### config.mk
export PLATFORM = ihp-sg13g2
export DESIGN_NAME = clk_div_bank_flat
export DESIGN_NICKNAME = d
export VERILOG_FILES = /design/src/rtl/clk_div_bank_if.sv /design/src/rtl/clk_div_bank.sv /design/src/flat_wrapper.sv
export SDC_FILE = /design/constraint.sdc
export NUM_CORES = 1
export LEC_CHECK = 0
export BUFFER_PORTS_ARGS = -buffer_cell sg13g2_buf_2
export CAP_MARGIN = 10
export CORE_UTILIZATION = 40
export CTS_CLUSTER_SIZE = 8
export DETAILED_ROUTE_END_ITERATION = 12
export SYNTH_ARGS = -nofsm -noshare
export SYNTH_HDL_FRONTEND = slang
export SYNTH_SLANG_ARGS = --single-unit
### constraint.sdc
create_clock -name clk -period 3.2 [get_ports clk]
set_input_delay 0 -clock clk [delete_from_list [all_inputs] [get_ports clk]]
set_output_delay 0 -clock clk [all_outputs]
set_load 0.02 [all_outputs]
### src/rtl/clk_div_bank_if.sv
// Configuration write port of the clock divider bank: one write per strobe, reject pulse back.
interface clk_div_bank_if #(
  parameter int unsigned NUM_OUT = 7,
  parameter int unsigned CNT_W   = 8
);
  localparam int unsigned SEL_W = (NUM_OUT > 1) ? $clog2(NUM_OUT) : 1;

  logic             cfg_we;
  logic [SEL_W-1:0] cfg_sel;
  logic [CNT_W-1:0] cfg_divide;
  logic [CNT_W-1:0] cfg_high;
  logic [CNT_W-1:0] cfg_phase;
  logic             cfg_err;

  modport master (output cfg_we, cfg_sel, cfg_divide, cfg_high, cfg_phase, input  cfg_err);
  modport slave  (input  cfg_we, cfg_sel, cfg_divide, cfg_high, cfg_phase, output cfg_err);
endinterface

### src/rtl/clk_div_bank.sv
// Multi-output clock divider bank: per-channel divide/high/phase, glitch-free reconfiguration at
// each channel's period boundary, phase-coherent realign, and a settle/lock indicator.
module clk_div_bank #(
  parameter int unsigned NUM_OUT     = 7,
  parameter int unsigned CNT_W       = 8,
  parameter int unsigned DEF_DIVIDE  = 2,
  parameter int unsigned DEF_HIGH    = 1,
  parameter int unsigned LOCK_CYCLES = 16
) (
  input  logic                clk,
  input  logic                RST_N,
  input  logic                PWRDWN,
  input  logic                realign,
  clk_div_bank_if.slave       cfg,
  output logic [NUM_OUT-1:0]  CLKOUT,
  output logic                LOCKED
);
  localparam int unsigned SEL_W = (NUM_OUT > 1) ? $clog2(NUM_OUT) : 1;
  localparam int unsigned LC_W  = $clog2(LOCK_CYCLES + 1);

  typedef struct packed {
    logic [CNT_W-1:0] divide;
    logic [CNT_W-1:0] high;
    logic [CNT_W-1:0] phase;
  } ch_cfg_t;

  typedef enum logic [1:0] {ST_START, ST_DELAY, ST_RUN, ST_OFF} ch_state_t;

  localparam ch_cfg_t DEF_CFG = '{divide: CNT_W'(DEF_DIVIDE), high: CNT_W'(DEF_HIGH), phase: '0};

  logic               cfg_valid_c;
  logic               wr_ok_c;
  ch_cfg_t            wr_cfg_c;
  logic [NUM_OUT-1:0] run_c;
  logic [NUM_OUT-1:0] pend_c;

  // Write validation: channel in range and 2 <= D, 0 < H < D, P < D.
  always_comb begin
    wr_cfg_c    = '{divide: cfg.cfg_divide, high: cfg.cfg_high, phase: cfg.cfg_phase};
    cfg_valid_c = (32'(cfg.cfg_sel) < NUM_OUT) &&
                  (cfg.cfg_divide >= CNT_W'(2)) &&
                  (cfg.cfg_high != '0) &&
                  (cfg.cfg_high < cfg.cfg_divide) &&
                  (cfg.cfg_phase < cfg.cfg_divide);
    wr_ok_c     = cfg.cfg_we && cfg_valid_c;
  end

  for (genvar g = 0; g < NUM_OUT; g++) begin : g_ch
    ch_state_t        st_q, st_n;
    ch_cfg_t          act_q, act_n, shd_q, shd_n;
    logic [CNT_W-1:0] cnt_q, cnt_n, pc_q, pc_n;
    logic             pend_q, pend_n;
    logic             clk_q, clk_n;
    logic             hit_c;

    // Channel state register.
    always_ff @(posedge clk or negedge RST_N) begin
      if (!RST_N) begin
        st_q   <= ST_START;
        act_q  <= DEF_CFG;
        shd_q  <= DEF_CFG;
        cnt_q  <= '0;
        pc_q   <= '0;
        pend_q <= 1'b0;
        clk_q  <= 1'b0;
      end else begin
        st_q   <= st_n;
        act_q  <= act_n;
        shd_q  <= shd_n;
        cnt_q  <= cnt_n;
        pc_q   <= pc_n;
        pend_q <= pend_n;
        clk_q  <= clk_n;
      end
    end

    // Next state: power-down > realign > start/delay/run; START folds in the first phase compare
    // so that P=k makes the output rise on the (k+1)th edge after the start event.
    always_comb begin
      st_n   = st_q;
      act_n  = act_q;
      cnt_n  = cnt_q;
      pc_n   = pc_q;
      hit_c  = wr_ok_c && (cfg.cfg_sel == SEL_W'(g));
      shd_n  = hit_c ? wr_cfg_c : shd_q;
      pend_n = pend_q || hit_c;
      if (PWRDWN) begin
        st_n  = ST_OFF;
        cnt_n = '0;
        pc_n  = '0;
      end else if (realign) begin
        st_n   = ST_START;
        act_n  = shd_n;
        pend_n = 1'b0;
        cnt_n  = '0;
        pc_n   = '0;
      end else begin
        case (st_q)
          ST_START, ST_OFF: begin
            if (st_q == ST_OFF) begin
              act_n  = shd_n;
              pend_n = 1'b0;
            end
            cnt_n = '0;
            if (act_n.phase == '0) begin
              st_n = ST_RUN;
              pc_n = '0;
            end else begin
              st_n = ST_DELAY;
              pc_n = CNT_W'(1);
            end
          end
          ST_DELAY: begin
            if (pc_q == act_q.phase) begin
              st_n  = ST_RUN;
              cnt_n = '0;
            end else begin
              pc_n = pc_q + CNT_W'(1);
            end
          end
          ST_RUN: begin
            if (cnt_q == act_q.divide - CNT_W'(1)) begin
              cnt_n = '0;
              if (pend_n) begin
                act_n.divide = shd_n.divide;
                act_n.high   = shd_n.high;
                pend_n       = 1'b0;
              end
            end else begin
              cnt_n = cnt_q + CNT_W'(1);
            end
          end
          default: st_n = ST_START;
        endcase
      end
      clk_n = (st_n == ST_RUN) && (cnt_n < act_n.high);
    end

    assign CLKOUT[g] = clk_q;
    assign run_c[g]  = (st_q == ST_RUN);
    assign pend_c[g] = pend_q;
  end

  logic            clr_c;
  logic [LC_W-1:0] lc_q, lc_n;

  // Lock counter: counts settled cycles, restarts on any disturbance, saturates at LOCK_CYCLES.
  always_comb begin
    clr_c = wr_ok_c || realign || PWRDWN;
    lc_n  = '0;
    if (!clr_c && (&run_c) && !(|pend_c)) begin
      lc_n = (lc_q == LC_W'(LOCK_CYCLES)) ? lc_q : lc_q + LC_W'(1);
    end
  end

  // Lock and reject-pulse registers.
  always_ff @(posedge clk or negedge RST_N) begin
    if (!RST_N) begin
      lc_q        <= '0;
      LOCKED      <= 1'b0;
      cfg.cfg_err <= 1'b0;
    end else begin
      lc_q        <= lc_n;
      LOCKED      <= (lc_n == LC_W'(LOCK_CYCLES));
      cfg.cfg_err <= cfg.cfg_we && !cfg_valid_c;
    end
  end
endmodule

### src/flat_wrapper.sv
// flat-port wrapper written by rule: the top's interface ports become plain ports
module clk_div_bank_flat 
#(
  parameter int unsigned NUM_OUT     = 7,
  parameter int unsigned CNT_W       = 8,
  parameter int unsigned DEF_DIVIDE  = 2,
  parameter int unsigned DEF_HIGH    = 1,
  parameter int unsigned LOCK_CYCLES = 16
)
  (clk, RST_N, PWRDWN, realign, CLKOUT, LOCKED, cfg_cfg_we, cfg_cfg_sel, cfg_cfg_divide, cfg_cfg_high, cfg_cfg_phase, cfg_cfg_err);
  clk_div_bank_if #(.NUM_OUT(NUM_OUT), .CNT_W(CNT_W)) cfg_i ();
  input  logic clk;
  input  logic RST_N;
  input  logic PWRDWN;
  input  logic realign;
  output logic [NUM_OUT-1:0] CLKOUT;
  output logic LOCKED;
  input wire logic [$bits(cfg_i.cfg_we)-1:0] cfg_cfg_we;
  input wire logic [$bits(cfg_i.cfg_sel)-1:0] cfg_cfg_sel;
  input wire logic [$bits(cfg_i.cfg_divide)-1:0] cfg_cfg_divide;
  input wire logic [$bits(cfg_i.cfg_high)-1:0] cfg_cfg_high;
  input wire logic [$bits(cfg_i.cfg_phase)-1:0] cfg_cfg_phase;
  output wire logic [$bits(cfg_i.cfg_err)-1:0] cfg_cfg_err;
  assign cfg_i.cfg_we = cfg_cfg_we;
  assign cfg_i.cfg_sel = cfg_cfg_sel;
  assign cfg_i.cfg_divide = cfg_cfg_divide;
  assign cfg_i.cfg_high = cfg_cfg_high;
  assign cfg_i.cfg_phase = cfg_cfg_phase;
  assign cfg_cfg_err = cfg_i.cfg_err;
  clk_div_bank #(.NUM_OUT(NUM_OUT), .CNT_W(CNT_W), .DEF_DIVIDE(DEF_DIVIDE), .DEF_HIGH(DEF_HIGH), .LOCK_CYCLES(LOCK_CYCLES)) u_core (.clk(clk), .RST_N(RST_N), .PWRDWN(PWRDWN), .realign(realign), .cfg(cfg_i), .CLKOUT(CLKOUT), .LOCKED(LOCKED));
endmodule
# Word-level counts from Yosys, hierarchy flattened
# Cells that the tools add are included.
[classes]
add_sub_neg = 22
order_cmp = 11
n_eq_ne = 78
mux = 219
bitwise = 1
n_reduce_logical = 101
[op_table]
columns = ["op", "count"]
rows = [
  ["two-way mux 24 bit", 42],
  ["two-way mux 8 bit", 56],
  ["two-way mux 16 bit", 21],
  ["case mux 16 bit (2 select lines)", 7],
  ["case mux 8 bit (3 select lines)", 7],
  ["adder 8 x 1 -> 8 bit, second input constant", 14],
  ["equality test 8 bit", 14],
  ["case mux 8 bit (2 select lines)", 7],
  ["< comparator 8 bit", 9],
  ["zero test 8 bit", 7],
  ["two-way mux 2 bit", 28],
  ["subtractor 8 x 1 -> 8 bit, second input constant", 7],
  ["equality test 2 bit, second input constant", 21],
  ["!= test 3 bit, second input constant", 14],
  ["two-way mux 1 bit", 35],
  ["AND reduction 5 bit", 7],
  ["!= test 4 x 3 -> 1 bit, second input constant", 7],
  ["!= test 4 bit, second input constant", 7],
  ["case mux 2 bit (2 select lines)", 7],
  ["AND reduction 2 bit", 14],
  ["nonzero test 4 bit", 7],
  ["logical AND 1 bit", 22],
  ["nonzero test 3 bit", 7],
  ["equality test 2 x 1 -> 1 bit, second input constant", 7],
  ["other kinds (19)", 58],
]
[word_totals]
ff_bits = 483
input_bits = 32
out_inout_bits = 9
wordCells = 512

# Longest topological paths before layout
# Gate-level depths: netlist of the first run.
[depth]
depth_word = 19
mapped_depth = 19

# Least setup slack after synthesis of the first run
# No wires, ideal clock.
[synth_path]
path_type = "register to register"
start = "register u_core.g_ch[0].act_q[16] (netlist name)"
end = "register u_core.g_ch[0].clk_q"
setup_ps = 125
arrival_time_ps = 1944
required_ps = 3075
setup_slack_ps = 1131
stages_incl_launch_ff = 17
n_path_buf = 4
cell_sequence = "dfrbpq_1 -> buf_4 -> nand2b_1 -> buf_4 -> or2_1 -> nor4_1 -> mux2_1 -> nor4_2 -> a21oi_2 -> nor2_2 -> buf_8 -> mux2_2 -> buf_8 -> a21oi_1 -> o21ai_1 -> a221oi_1 -> o21ai_1"
[synth_lines]
columns = ["item", "line_no", "rtl"]
rows = [
  ["from (decl)", "clk_div_bank.sv:50", "ch_cfg_t act_q, act_n, shd_q, shd_n;"],
  ["from (signal assigned)", "clk_div_bank.sv:68", "act_q <= act_n;"],
  ["to (signal assigned)", "clk_div_bank.sv:73", "clk_q <= clk_n;"],
  ["to (decl)", "clk_div_bank.sv:53", "logic clk_q, clk_n;"],
]

==> results of run 1 <==
## layer usage
metal | vias to the layer above | wire [um]
Metal4 | 17 | 3310
Metal1 | 9577 | -
Metal3 | 569 | 43400
Metal5 | - | 355
Metal2 | 9108 | 47300
## worst max-delay path by stage
stage                             startpoint                   end  slack, ps
global placement           cfg_cfg_divide[6]  u_core.g_ch[5].clk_q        460
floorplan           u_core.g_ch[0].act_q[16]  u_core.g_ch[0].clk_q       1130
finish                      cfg_cfg_phase[6]  u_core.g_ch[5].clk_q        250
detailed placement          cfg_cfg_phase[6]  u_core.g_ch[3].clk_q        380
CTS                         cfg_cfg_phase[6]  u_core.g_ch[3].clk_q        370
global route               cfg_cfg_divide[6]  u_core.g_ch[2].clk_q        170
## layout make-up
class	count	area [um^2]
Inverter	139	775
Multi-Input combinational cell	1766	20200
Clock buffer	82	3720
Timing Repair Buffer	251	2080
Fill cell	6909	68700
Sequential cell	483	23700
## timing repair
| action | CTS | global route |
|---|---|---|
| endpoints found under the hold margin | 39 | 0 |
| hold buffers | 19 | 0 |
| setup buffers | 0 | 0 |
## where the power goes
group	total [mW]	switching, mW	internal, mW
sequential	10.7	0.614	10.1
clock	5.56	1.84	3.72
combinational	3.17	1.69	1.48
total	19.4	4.14	15.3
## sequential cells by signal, indices dropped and copies added, names as in the netlist, 5 cells and up
register / count
u_core.g_ch.act_q: 168
u_core.g_ch.shd_q: 168
u_core.g_ch.cnt_q: 56
u_core.g_ch.pc_q: 56
u_core.g_ch.st_q: 14
u_core.g_ch.clk_q: 7
u_core.g_ch.pend_q: 7
u_core.lc_q: 5
## stage by stage
step           utilization  worst slack (ps)  hold WS, ps  instances
6_report             0.423               250         47.2       2721
5_1_grt              0.423               174         20.6       2721
4_1_cts              0.423               370         8.74       2721
3_5_place_dp         0.389               381          242       2620
3_3_place_gp         0.389               463          235       2620
2_1_floorplan            -              1130         97.0       2708
## worst max-delay path: stages
cell           delay [ps]
dlygate4sd3_1         350
buf_2                 160
inv_1                 190
a221oi_1              520
a221oi_1              380
nand2_2               140
buf_2                 180
buf_1                 200
buf_1                 230
mux2_1                220
mux2_1                150
nand3_1                70
nand3_1               100
a21oi_1               100
a21oi_1                40
a21o_1                110
## logic make-up (layout without fill, tap and decap cells)
| kind of cell | count (synthesis) | in the layout | synth area share |
|---|---|---|---|
| buffers and inverters | 459 | 472 | 0.0869 |
| xor gates and xnor gates | 136 | 136 | 0.0411 |
| DFF | 483 | 483 | 0.493 |
| AOI/OAI and AO/OA | 462 | 462 | 0.0990 |
| muxes | 290 | 290 | 0.110 |
| and+or+nand+nor | 878 | 878 | 0.170 |
## cell usage in the layout (no fill, tap or decap), drive strengths merged
cell         count
o21ai          195
nand4           28
a221oi          41
nor2b           55
a22oi           41
a21oi          139
dfrbpq         483
and2            48
inv            139
nor2           167
dlygate4sd3     19
and3            28
buf            314
and4             7
or2             32
nor3            72
mux2           290
or4             20
nand3           85
nand3b          20
or3             15
nand2b          68
nor4            52
xor2            74
a21o            46
xnor2           62
nand2          181
==> results.yml, run 1 <==
yosys:
  synth-warning-count: 1
  syn_nets: 2740
  yosysUniqueCellTypes: 42
  yosysMostFrequentCell: "dfrbpq_1"
  yosys_most_used_dff: "dfrbpq_1"
  synth_top_area_frac: 0.493
  syn_inst: 2708
  yosysSeqAreaShare: 0.493
  synthTopCellsByCount: "dfrbpq_1, mux2_1, o21ai_1, buf_1, nand2_1"
  synth_area_um2: 48000
  ys_ff_latch: 483
  synth_top_area_cell: "dfrbpq_1"
  avgSynthCellArea_um2: 17.7
  yosys-top-cells-area: "dfrbpq_1, mux2_1, o21ai_1"
route:
  first_pass_iters: 5
  vias: 19300
  drt-initial-drc-count: 1124
  vias_per_cell: 7.08
  antenna_left: 0
  drt-wirelength-per-cell_um: 34.7
  drcViolationCount: 0
  totalWireLength_mm: 94.4
cts:
  clk_latency_ps: 320
  cts_max_path_buffers: 3
  cts_tree: "done"
  cts_max_level: 4
  ctsResizeCount: 0
  cts.sinks: 483
  cts_buffers: 78
  root_buffer: "buf_16"
  clk_pin_slew_ps: 20
timing:
  post-route-period-util: 0.922
  period_minus_slack_ps: 2950
  max-slew-margin-rel: 0.732
  setup_viol: 0
  rsz0062_at_grt: "no"
  finalClockSkew_ps: 7.10
  fin_setup_tns_ps: 0
  finalHoldViolCount: 0
  drv_fanout: 1
  max_slew.worst_pin.slew_ps: 672
  max_freq_ghz: 0.339
  slew_violations: 0
hold_path:
  hold_start: "cfg_cfg_divide[3]"
  hold_class: "input pin to register"
  whs_path_depth: 2
  min_to: "u_core.g_ch[1].shd_q[19]"
worst_setup_path:
  cp.required_ps: 3400
  regToRegStartpoint: "u_core.g_ch[3].act_q[16]"
  reg2reg_depth: 14
  reg2reg_to: "u_core.g_ch[3].clk_q"
  worst_ep_arrival_time_ps: 3150
  end_kind: "register"
  critPathKind: "input pin to register"
  worstPathMaxFanout: 8
  r2r_slack_ps: 650
  critPathLaunchType: "input pin"
floorplanning:
  rows: 91
  fp.dieW_um: 381
  dieArea_um2: 145000
  tapCellCount: 0
  floorplan.initialDensity: 0.403
  io_pins: 41
  core_area_um2: 119000
  fp.dieH_um: 381
placement:
  gp_congestion: 0.509
  port_buffers: 40
  place_area_um2: 46400
  dpl.hpwl_mm: 73.0
global_routing:
  gr-max-usage-layer: "Metal2"
  grt_pass1_vias: 19600
  grt_pass1_wl_mm: 143
  antenna_found_initial: 0
  use_metal3: 0.140
  metal2_usage: 0.198
  track_usage: 0.0836
  grt_start_max_net_pins: 17
  gr-usage-metal4: 0.000576
  overflow: 0
cells_and_area:
  final_area_um2: 50400
  diodes: 0
  layout-drive-gt1-share: 0.0753
  finalNetCount: 2751
  areaGrowthSynthToFinish_pct: 5.01
power_and_ir_drop:
  ir_worst_vdd_mv: 5.69
  total_power_mw: 19.4
  p_per_area_nw_per_um2: 386
  leakagePower_nw: 4620
run_status:
  status: "finished, violations left"
  failed_checks: "fanout limit"
flow_run:
  drv_cap: 0
Power figures use the tool's default switching activity.
==> inputs of run 2 (changes only) <==
--- a/config.mk
+++ b/config.mk
@@ -7,9 +7,12 @@
 export LEC_CHECK = 0
 export BUFFER_PORTS_ARGS = -buffer_cell sg13g2_buf_2
 export CAP_MARGIN = 10
+export CELL_PAD_IN_SITES_DETAIL_PLACEMENT = 0
+export CELL_PAD_IN_SITES_GLOBAL_PLACEMENT = 1
 export CORE_UTILIZATION = 40
 export CTS_CLUSTER_SIZE = 8
 export DETAILED_ROUTE_END_ITERATION = 12
+export PLACE_DENSITY_LB_ADDON = 0.1
 export SYNTH_ARGS = -nofsm -noshare
 export SYNTH_HDL_FRONTEND = slang
 export SYNTH_SLANG_ARGS = --single-unit
==> run 2 against run 1 <==
  * The flow still finishes with violations (fanout limit)
  * Critical path depth is the same
  * Global-route usage grew 0.84 points
  * Die area is the same
  * Largest cell class unchanged
  * First-iteration DRC count shrank 22%
==> results.yml, run 2 (same netlist as run 1, synthesis figures left out) <==
run_status:
  status: "finished, violations left"
  failed_checks: "fanout limit"
hold_path:
  hold_class: "input pin to register"
  whs_path_depth: 2
cts:
  cts_max_level: 4
  clk_pin_slew_ps: 20
  cts_setup_buffers: 0
  cts.sinks: 483
  clk_latency_ps: 330
  root_buffer: "buf_16"
  cts_buffers: 78
  ctsResizeCount: 0
  cts_max_path_buffers: 3
  cts_tree: "done"
floorplanning:
  fp.dieW_um: 381
  rows: 91
  fp.dieH_um: 381
  io_pins: 41
  floorplan.initialDensity: 0.403
  tapCellCount: 0
  dieArea_um2: 145000
  core_area_um2: 119000
timing:
  fin_setup_tns_ps: 0
  max_freq_ghz: 0.344
  rsz0062_at_grt: "no"
  finalHoldViolCount: 0
  slew_violations: 0
  max_slew.worst_pin.slew_ps: 539
  setup_viol: 0
  finalClockSkew_ps: 8.96
  max-slew-margin-rel: 0.785
  post-route-period-util: 0.909
  period_minus_slack_ps: 2910
  drv_fanout: 1
route:
  totalWireLength_mm: 103
  antenna_left: 0
  drcViolationCount: 0
  vias_per_cell: 6.94
  drt-initial-drc-count: 872
  drt-wirelength-per-cell_um: 37.4
  first_pass_iters: 4
  vias: 19000
global_routing:
  grt_start_max_net_pins: 17
  grt_pass1_wl_mm: 152
  track_usage: 0.0920
  overflow: 0
  grt_pass1_vias: 20000
  antenna_found_initial: 0
cells_and_area:
  final_cell_mix: "dfrbpq_1, mux2_1, buf_1, o21ai_1, nand2_1"
  final_common_cell: "dfrbpq_1"
  fin_cells: 2742
  layout-drive-gt1-share: 0.0777
  register_area_um2: 23700
  areaGrowthSynthToFinish_pct: 5.39
  fin_util: 0.425
  fillers: 7097
  reg_top3: "u_core.g_ch.act_q: 168 flops, u_core.g_ch.shd_q: 168 flops"
  finalNetCount: 2772
  diodes: 0
  multi_input_area_um2: 20200
power_and_ir_drop:
  leakagePower_nw: 4570
  p_comb_frac: 0.164
  p_seq_frac: 0.548
  ir_worst_vdd_mv: 4.70
  netSwitchingFraction: 0.216
  intPower_mw: 15.3
  p_per_area_nw_per_um2: 386
  total_power_mw: 19.5
  power_switching_mw: 4.22
  power.share.clock: 0.288
worst_setup_path:
  critPathLaunchType: "input pin"
  worstPathMaxFanout: 8
  cp_slowest_cell: "dlygate4sd3_1"
  critPathKind: "input pin to register"
  end_kind: "register"
  crit_chain: "dlygate4sd3_1 > buf_2 > nor2b_1 > or4_1 > a21o_1 > a221oi_1 > buf_1 > buf_2 > a21oi_2 > o21ai_1 > mux2_2 > o21ai_1 > a221oi_1 > nor4_2 > nor3_1 > nor3_2"
  reg2reg_depth: 13
  worst_ep_arrival_time_ps: 3110
  critPathMaxStageDelay_ps: 400
  cp.required_ps: 3400
placement:
  port_buffers: 40
  gp_congestion: 0.482
  placed_cells: 2639
  dpl.hpwl_mm: 78.7
flow_run:
  drv_cap: 0
[run 2: cell count changes in the layout (fill, tap and decap cells not counted)]
cell / before / now
buf_1: 186 / 197
dlygate4sd3_1: 19 / 21
buf_2: 46 / 54
[run 2: power groups by stage]
stage               Sequential, mW  Clock, mW  Combinational (mW)
floorplan                     10.4          0                2.76
global placement              10.8          0                3.15
detailed placement            10.8          0                3.18
CTS                           10.7       5.67                3.22
global route                  10.8       5.90                3.56
finish                        10.7       5.62                3.20
[run 2: final cells by class]
cell class | instances | area share
Clock buffer | 82 | 0.0735
Inverter | 139 | 0.0153
Multi-Input combinational cell | 1766 | 0.399
Sequential cell | 483 | 0.468
Timing Repair Buffer | 272 | 0.0447
[run 2: worst paths after layout]
path                                            endpoint  slack, ps                startpoint
worst min register to register   u_core.g_ch[2].shd_q[8]        280   u_core.g_ch[2].shd_q[8]
min in group asynchronous       u_core.g_ch[4].shd_q[20]        380                     RST_N
worst max register to register      u_core.g_ch[3].clk_q        620  u_core.g_ch[3].act_q[16]
worst min-delay path            u_core.g_ch[2].shd_q[16]         50         cfg_cfg_divide[0]
worst max-delay path                u_core.g_ch[6].clk_q        290         cfg_cfg_divide[5]
max in group asynchronous         u_core.g_ch[2].pc_q[3]       1770                     RST_N
[run 2: through the flow]
stage / area, um^2 / hold slack, ps / setup WS (ps)
after floorplan: 48000 / 97.0 / 1130
after global placement: 46500 / 246 / 439
after detailed placement: 46500 / 246 / 407
after CTS: 50600 / 1.82 / 419
after global routing: 50600 / 10.7 / 166
final: 50600 / 54.0 / 293
[run 2: repair_timing]
item                                    4_1_cts  5_1_grt
hold buffers                                 21        0
endpoints found under the hold margin        40        0
endpoints found under the setup margin        0        0
[run 2: per-layer routing]
metal / GRT usage / wire length (um)
Metal2: 0.210 / 51500
Metal3: 0.158 / 48600
Metal4: 0.00372 / 2530
Metal5: 0 / 35
[run 2: critical path: cells and delay by family]
family	cells	cell delay (ps)
buffers and inverters	4	960
and+or+nand+nor	5	630
muxes	1	280
AOI/OAI and AO/OA	6	1240
==> inputs of run 3 (changes only) <==
--- a/config.mk
+++ b/config.mk
@@ -5,6 +5,7 @@
 export SDC_FILE = /design/constraint.sdc
 export NUM_CORES = 1
 export LEC_CHECK = 0
+export ABC_AREA = 1
 export BUFFER_PORTS_ARGS = -buffer_cell sg13g2_buf_2
 export CAP_MARGIN = 10
 export CELL_PAD_IN_SITES_DETAIL_PLACEMENT = 0
@@ -13,6 +14,7 @@
 export CTS_CLUSTER_SIZE = 8
 export DETAILED_ROUTE_END_ITERATION = 12
 export PLACE_DENSITY_LB_ADDON = 0.1
+export SKIP_CTS_REPAIR_TIMING = 1
 export SYNTH_ARGS = -nofsm -noshare
 export SYNTH_HDL_FRONTEND = slang
 export SYNTH_SLANG_ARGS = --single-unit
==> constraint.sdc (replaced) <==
create_clock -name clk -period 3.2 [get_ports clk]
set_input_delay 0.8 -clock clk [delete_from_list [all_inputs] [get_ports clk]]
set_output_delay 0.8 -clock clk [all_outputs]
set_load 0.02 [all_outputs]
==> run 3 against run 2 <==
  * The flow still finishes with violations (fanout limit)
  * Power decreased by 5.9%
  * Setup slack improved by 45 ps
  * Global-route usage increased by 0.070 points
  * Flip-flop and latch count unchanged
  * Final area increased by 0.79%
  * Largest power group unchanged
==> results.yml, run 3 <==
yosys:
  syn_inst: 3052
  yosysSeqAreaShare: 0.504
  synth_top_area_cell: "dfrbpq_1"
  yosysMostFrequentCell: "dfrbpq_1"
  synthTopCellsByCount: "dfrbpq_1, nand2_1, o21ai_1, inv_1, nor2_1"
  synth_area_um2: 47000
  yosysUniqueCellTypes: 40
  synth-warning-count: 1
  ys_ff_latch: 483
  synth_top_area_frac: 0.504
  yosys_most_used_dff: "dfrbpq_1"
  syn_nets: 3084
  avgSynthCellArea_um2: 15.4
  yosys-top-cells-area: "dfrbpq_1, nand2_1, o21ai_1"
route:
  totalWireLength_mm: 101
  antenna_left: 0
  drt-initial-drc-count: 916
  vias: 20300
  first_pass_iters: 5
  drcViolationCount: 0
  drt-wirelength-per-cell_um: 31.0
  vias_per_cell: 6.23
power_and_ir_drop:
  total_power_mw: 18.4
  ir_worst_vdd_mv: 7.93
  leakagePower_nw: 4360
  p_per_area_nw_per_um2: 361
worst_setup_path:
  cp.required_ps: 3420
  reg2reg_depth: 20
  critPathLaunchType: "input pin"
  critPathKind: "input pin to register"
  cp_slowest_cell: "nand3_1"
  crit_top_cell: "nand2_2"
  critPathMaxStageDelay_ps: 250
  end_kind: "register"
  worstPathMaxFanout: 8
  crit_chain: "buf_2 > o21ai_1 > nand2_2 > nand2_2 > nand2_2 > nand2_2 > a21oi_2 > nor3_2 > buf_1 > nand3_1 > buf_2 > a21oi_2 > a21oi_2 > nor2_2 > inv_2 > nor2_1 > a21oi_1 > inv_1 > nor2_1 > a21oi_1 > nand2_2 > nand2_2 > a21oi_2"
  worst_ep_arrival_time_ps: 3080
timing:
  fin_ws_ps: 338
  max_freq_ghz: 0.349
  fin_setup_tns_ps: 0
  drv_fanout: 1
  rsz0062_at_grt: "no"
  setup_viol: 0
  post-route-period-util: 0.894
  finalClockSkew_ps: 9.75
  period_minus_slack_ps: 2860
  slew_violations: 0
  max-slew-margin-rel: 0.790
  hold_ws_ps: 298
  max_slew.worst_pin.slew_ps: 526
  finalHoldViolCount: 0
cells_and_area:
  multi_input_area_um2: 18900
  areaGrowthSynthToFinish_pct: 8.53
  diodes: 0
  layout-drive-gt1-share: 0.106
  finalNetCount: 3291
  register_area_um2: 23700
  fillers: 7074
  final_cell_mix: "dfrbpq_1, nand2_1, o21ai_1, inv_1, nor2_1"
  final_common_cell: "dfrbpq_1"
  reg_top3: "u_core.g_ch.act_q: 168 flops, u_core.g_ch.shd_q: 168 flops"
cts:
  cts_max_path_buffers: 3
  cts_tree: "done"
  clk_pin_slew_ps: 20
  cts.sinks: 483
  cts_buffers: 78
  root_buffer: "buf_16"
  cts_max_level: 4
  clk_latency_ps: 340
run_status:
  status: "finished, violations left"
  failed_checks: "fanout limit"
hold_path:
  whs_path_depth: 2
  hold_class: "register to register"
placement:
  gp_congestion: 0.467
  port_buffers: 40
  dp_worst_setup_slack_ps: 20.2
  dpl.hpwl_mm: 78.1
floorplanning:
  fp.dieW_um: 378
  dieArea_um2: 143000
  fp.dieH_um: 378
  rows: 90
  tapCellCount: 0
  core_area_um2: 116000
  io_pins: 41
  floorplan.initialDensity: 0.403
global_routing:
  grt_pass1_vias: 21200
  antenna_found_initial: 0
  grt_start_max_net_pins: 17
  track_usage: 0.0927
  overflow: 0
  grt_pass1_wl_mm: 153
flow_run:
  drv_cap: 0
==> run 3: cell types whose count changed after synthesis, sizes merged, moves of 38 or more <==
cell and change:
nand2 +335, o21ai +142, mux2 -253, a22oi +45, and2 -40, xnor2 +38, a221oi -39, nor2 +161
a21oi +45, buf -142, inv +246
==> run 3: area by class of cell <==
cell class                      instances  share of cell area
Clock buffer                           82              0.0730
Inverter                              385              0.0448
Multi-Input combinational cell       2006               0.371
Sequential cell                       483               0.464
Timing Repair Buffer                  305              0.0474
==> run 3: per-stage QoR <==
| step | instance area (um^2) | util | std cells |
|---|---|---|---|
| floorplan | 47000 | - | 3052 |
| global placement | 47300 | 0.406 | 3179 |
| detailed placement | 47300 | 0.406 | 3179 |
| CTS | 51000 | 0.438 | 3261 |
| global route | 51000 | 0.438 | 3261 |
| finish | 51000 | 0.438 | 3261 |
==> run 3: kinds of logic (layout without fill, tap and decap cells) <==
| group | after synthesis | in the layout | share of synthesized area |
|---|---|---|---|
| AO/OA/AOI/OAI | 631 | 631 | 0.129 |
| XOR/XNOR | 165 | 165 | 0.0510 |
| buffers and inverters | 563 | 772 | 0.0940 |
| flip-flops | 483 | 483 | 0.504 |
| multiplexers | 37 | 37 | 0.0144 |
| AND/OR/NAND/NOR | 1173 | 1173 | 0.208 |
==> run 3: metal layers <==
metal / global-route usage / vias up / wire length (um) / part of all wire
Metal5: 0 / - / 18 / 0.00018
Metal2: 0.206 / 9423 / 49400 / 0.49
Metal3: 0.167 / 245 / 50300 / 0.50
Metal1: - / 10700 / - / -
Metal4: 0 / 2 / 1500 / 0.015
==> run 3: worst max-delay path, delay by kind of cell <==
kind | cells | cell delay, ps
AO/OA/AOI/OAI | 7 | 700
AND/OR/NAND/NOR | 11 | 980
buffers and inverters | 5 | 590
==> run 3: power breakdown <==
part / switching, mW / internal [mW]
registers: 0.380 / 9.76
clock network: 1.90 / 3.72
logic: 1.61 / 1.01
==> run 3: path summary, 6_finish.rpt <==
kind / slack, ps / from / endpoint
max: 340 / cfg_cfg_high[0] / u_core.g_ch[4].clk_q
min: 300 / u_core.g_ch[5].shd_q[20] / u_core.g_ch[5].shd_q[20]
max reg2reg: 770 / u_core.g_ch[1].act_q[16] / u_core.g_ch[1].clk_q
min reg2reg: 300 / u_core.g_ch[5].shd_q[20] / u_core.g_ch[5].shd_q[20]
max in group asynchronous: 1460 / RST_N / u_core.g_ch[6].act_q[1]
min in group asynchronous: 920 / RST_N / u_core.g_ch[1].act_q[13]
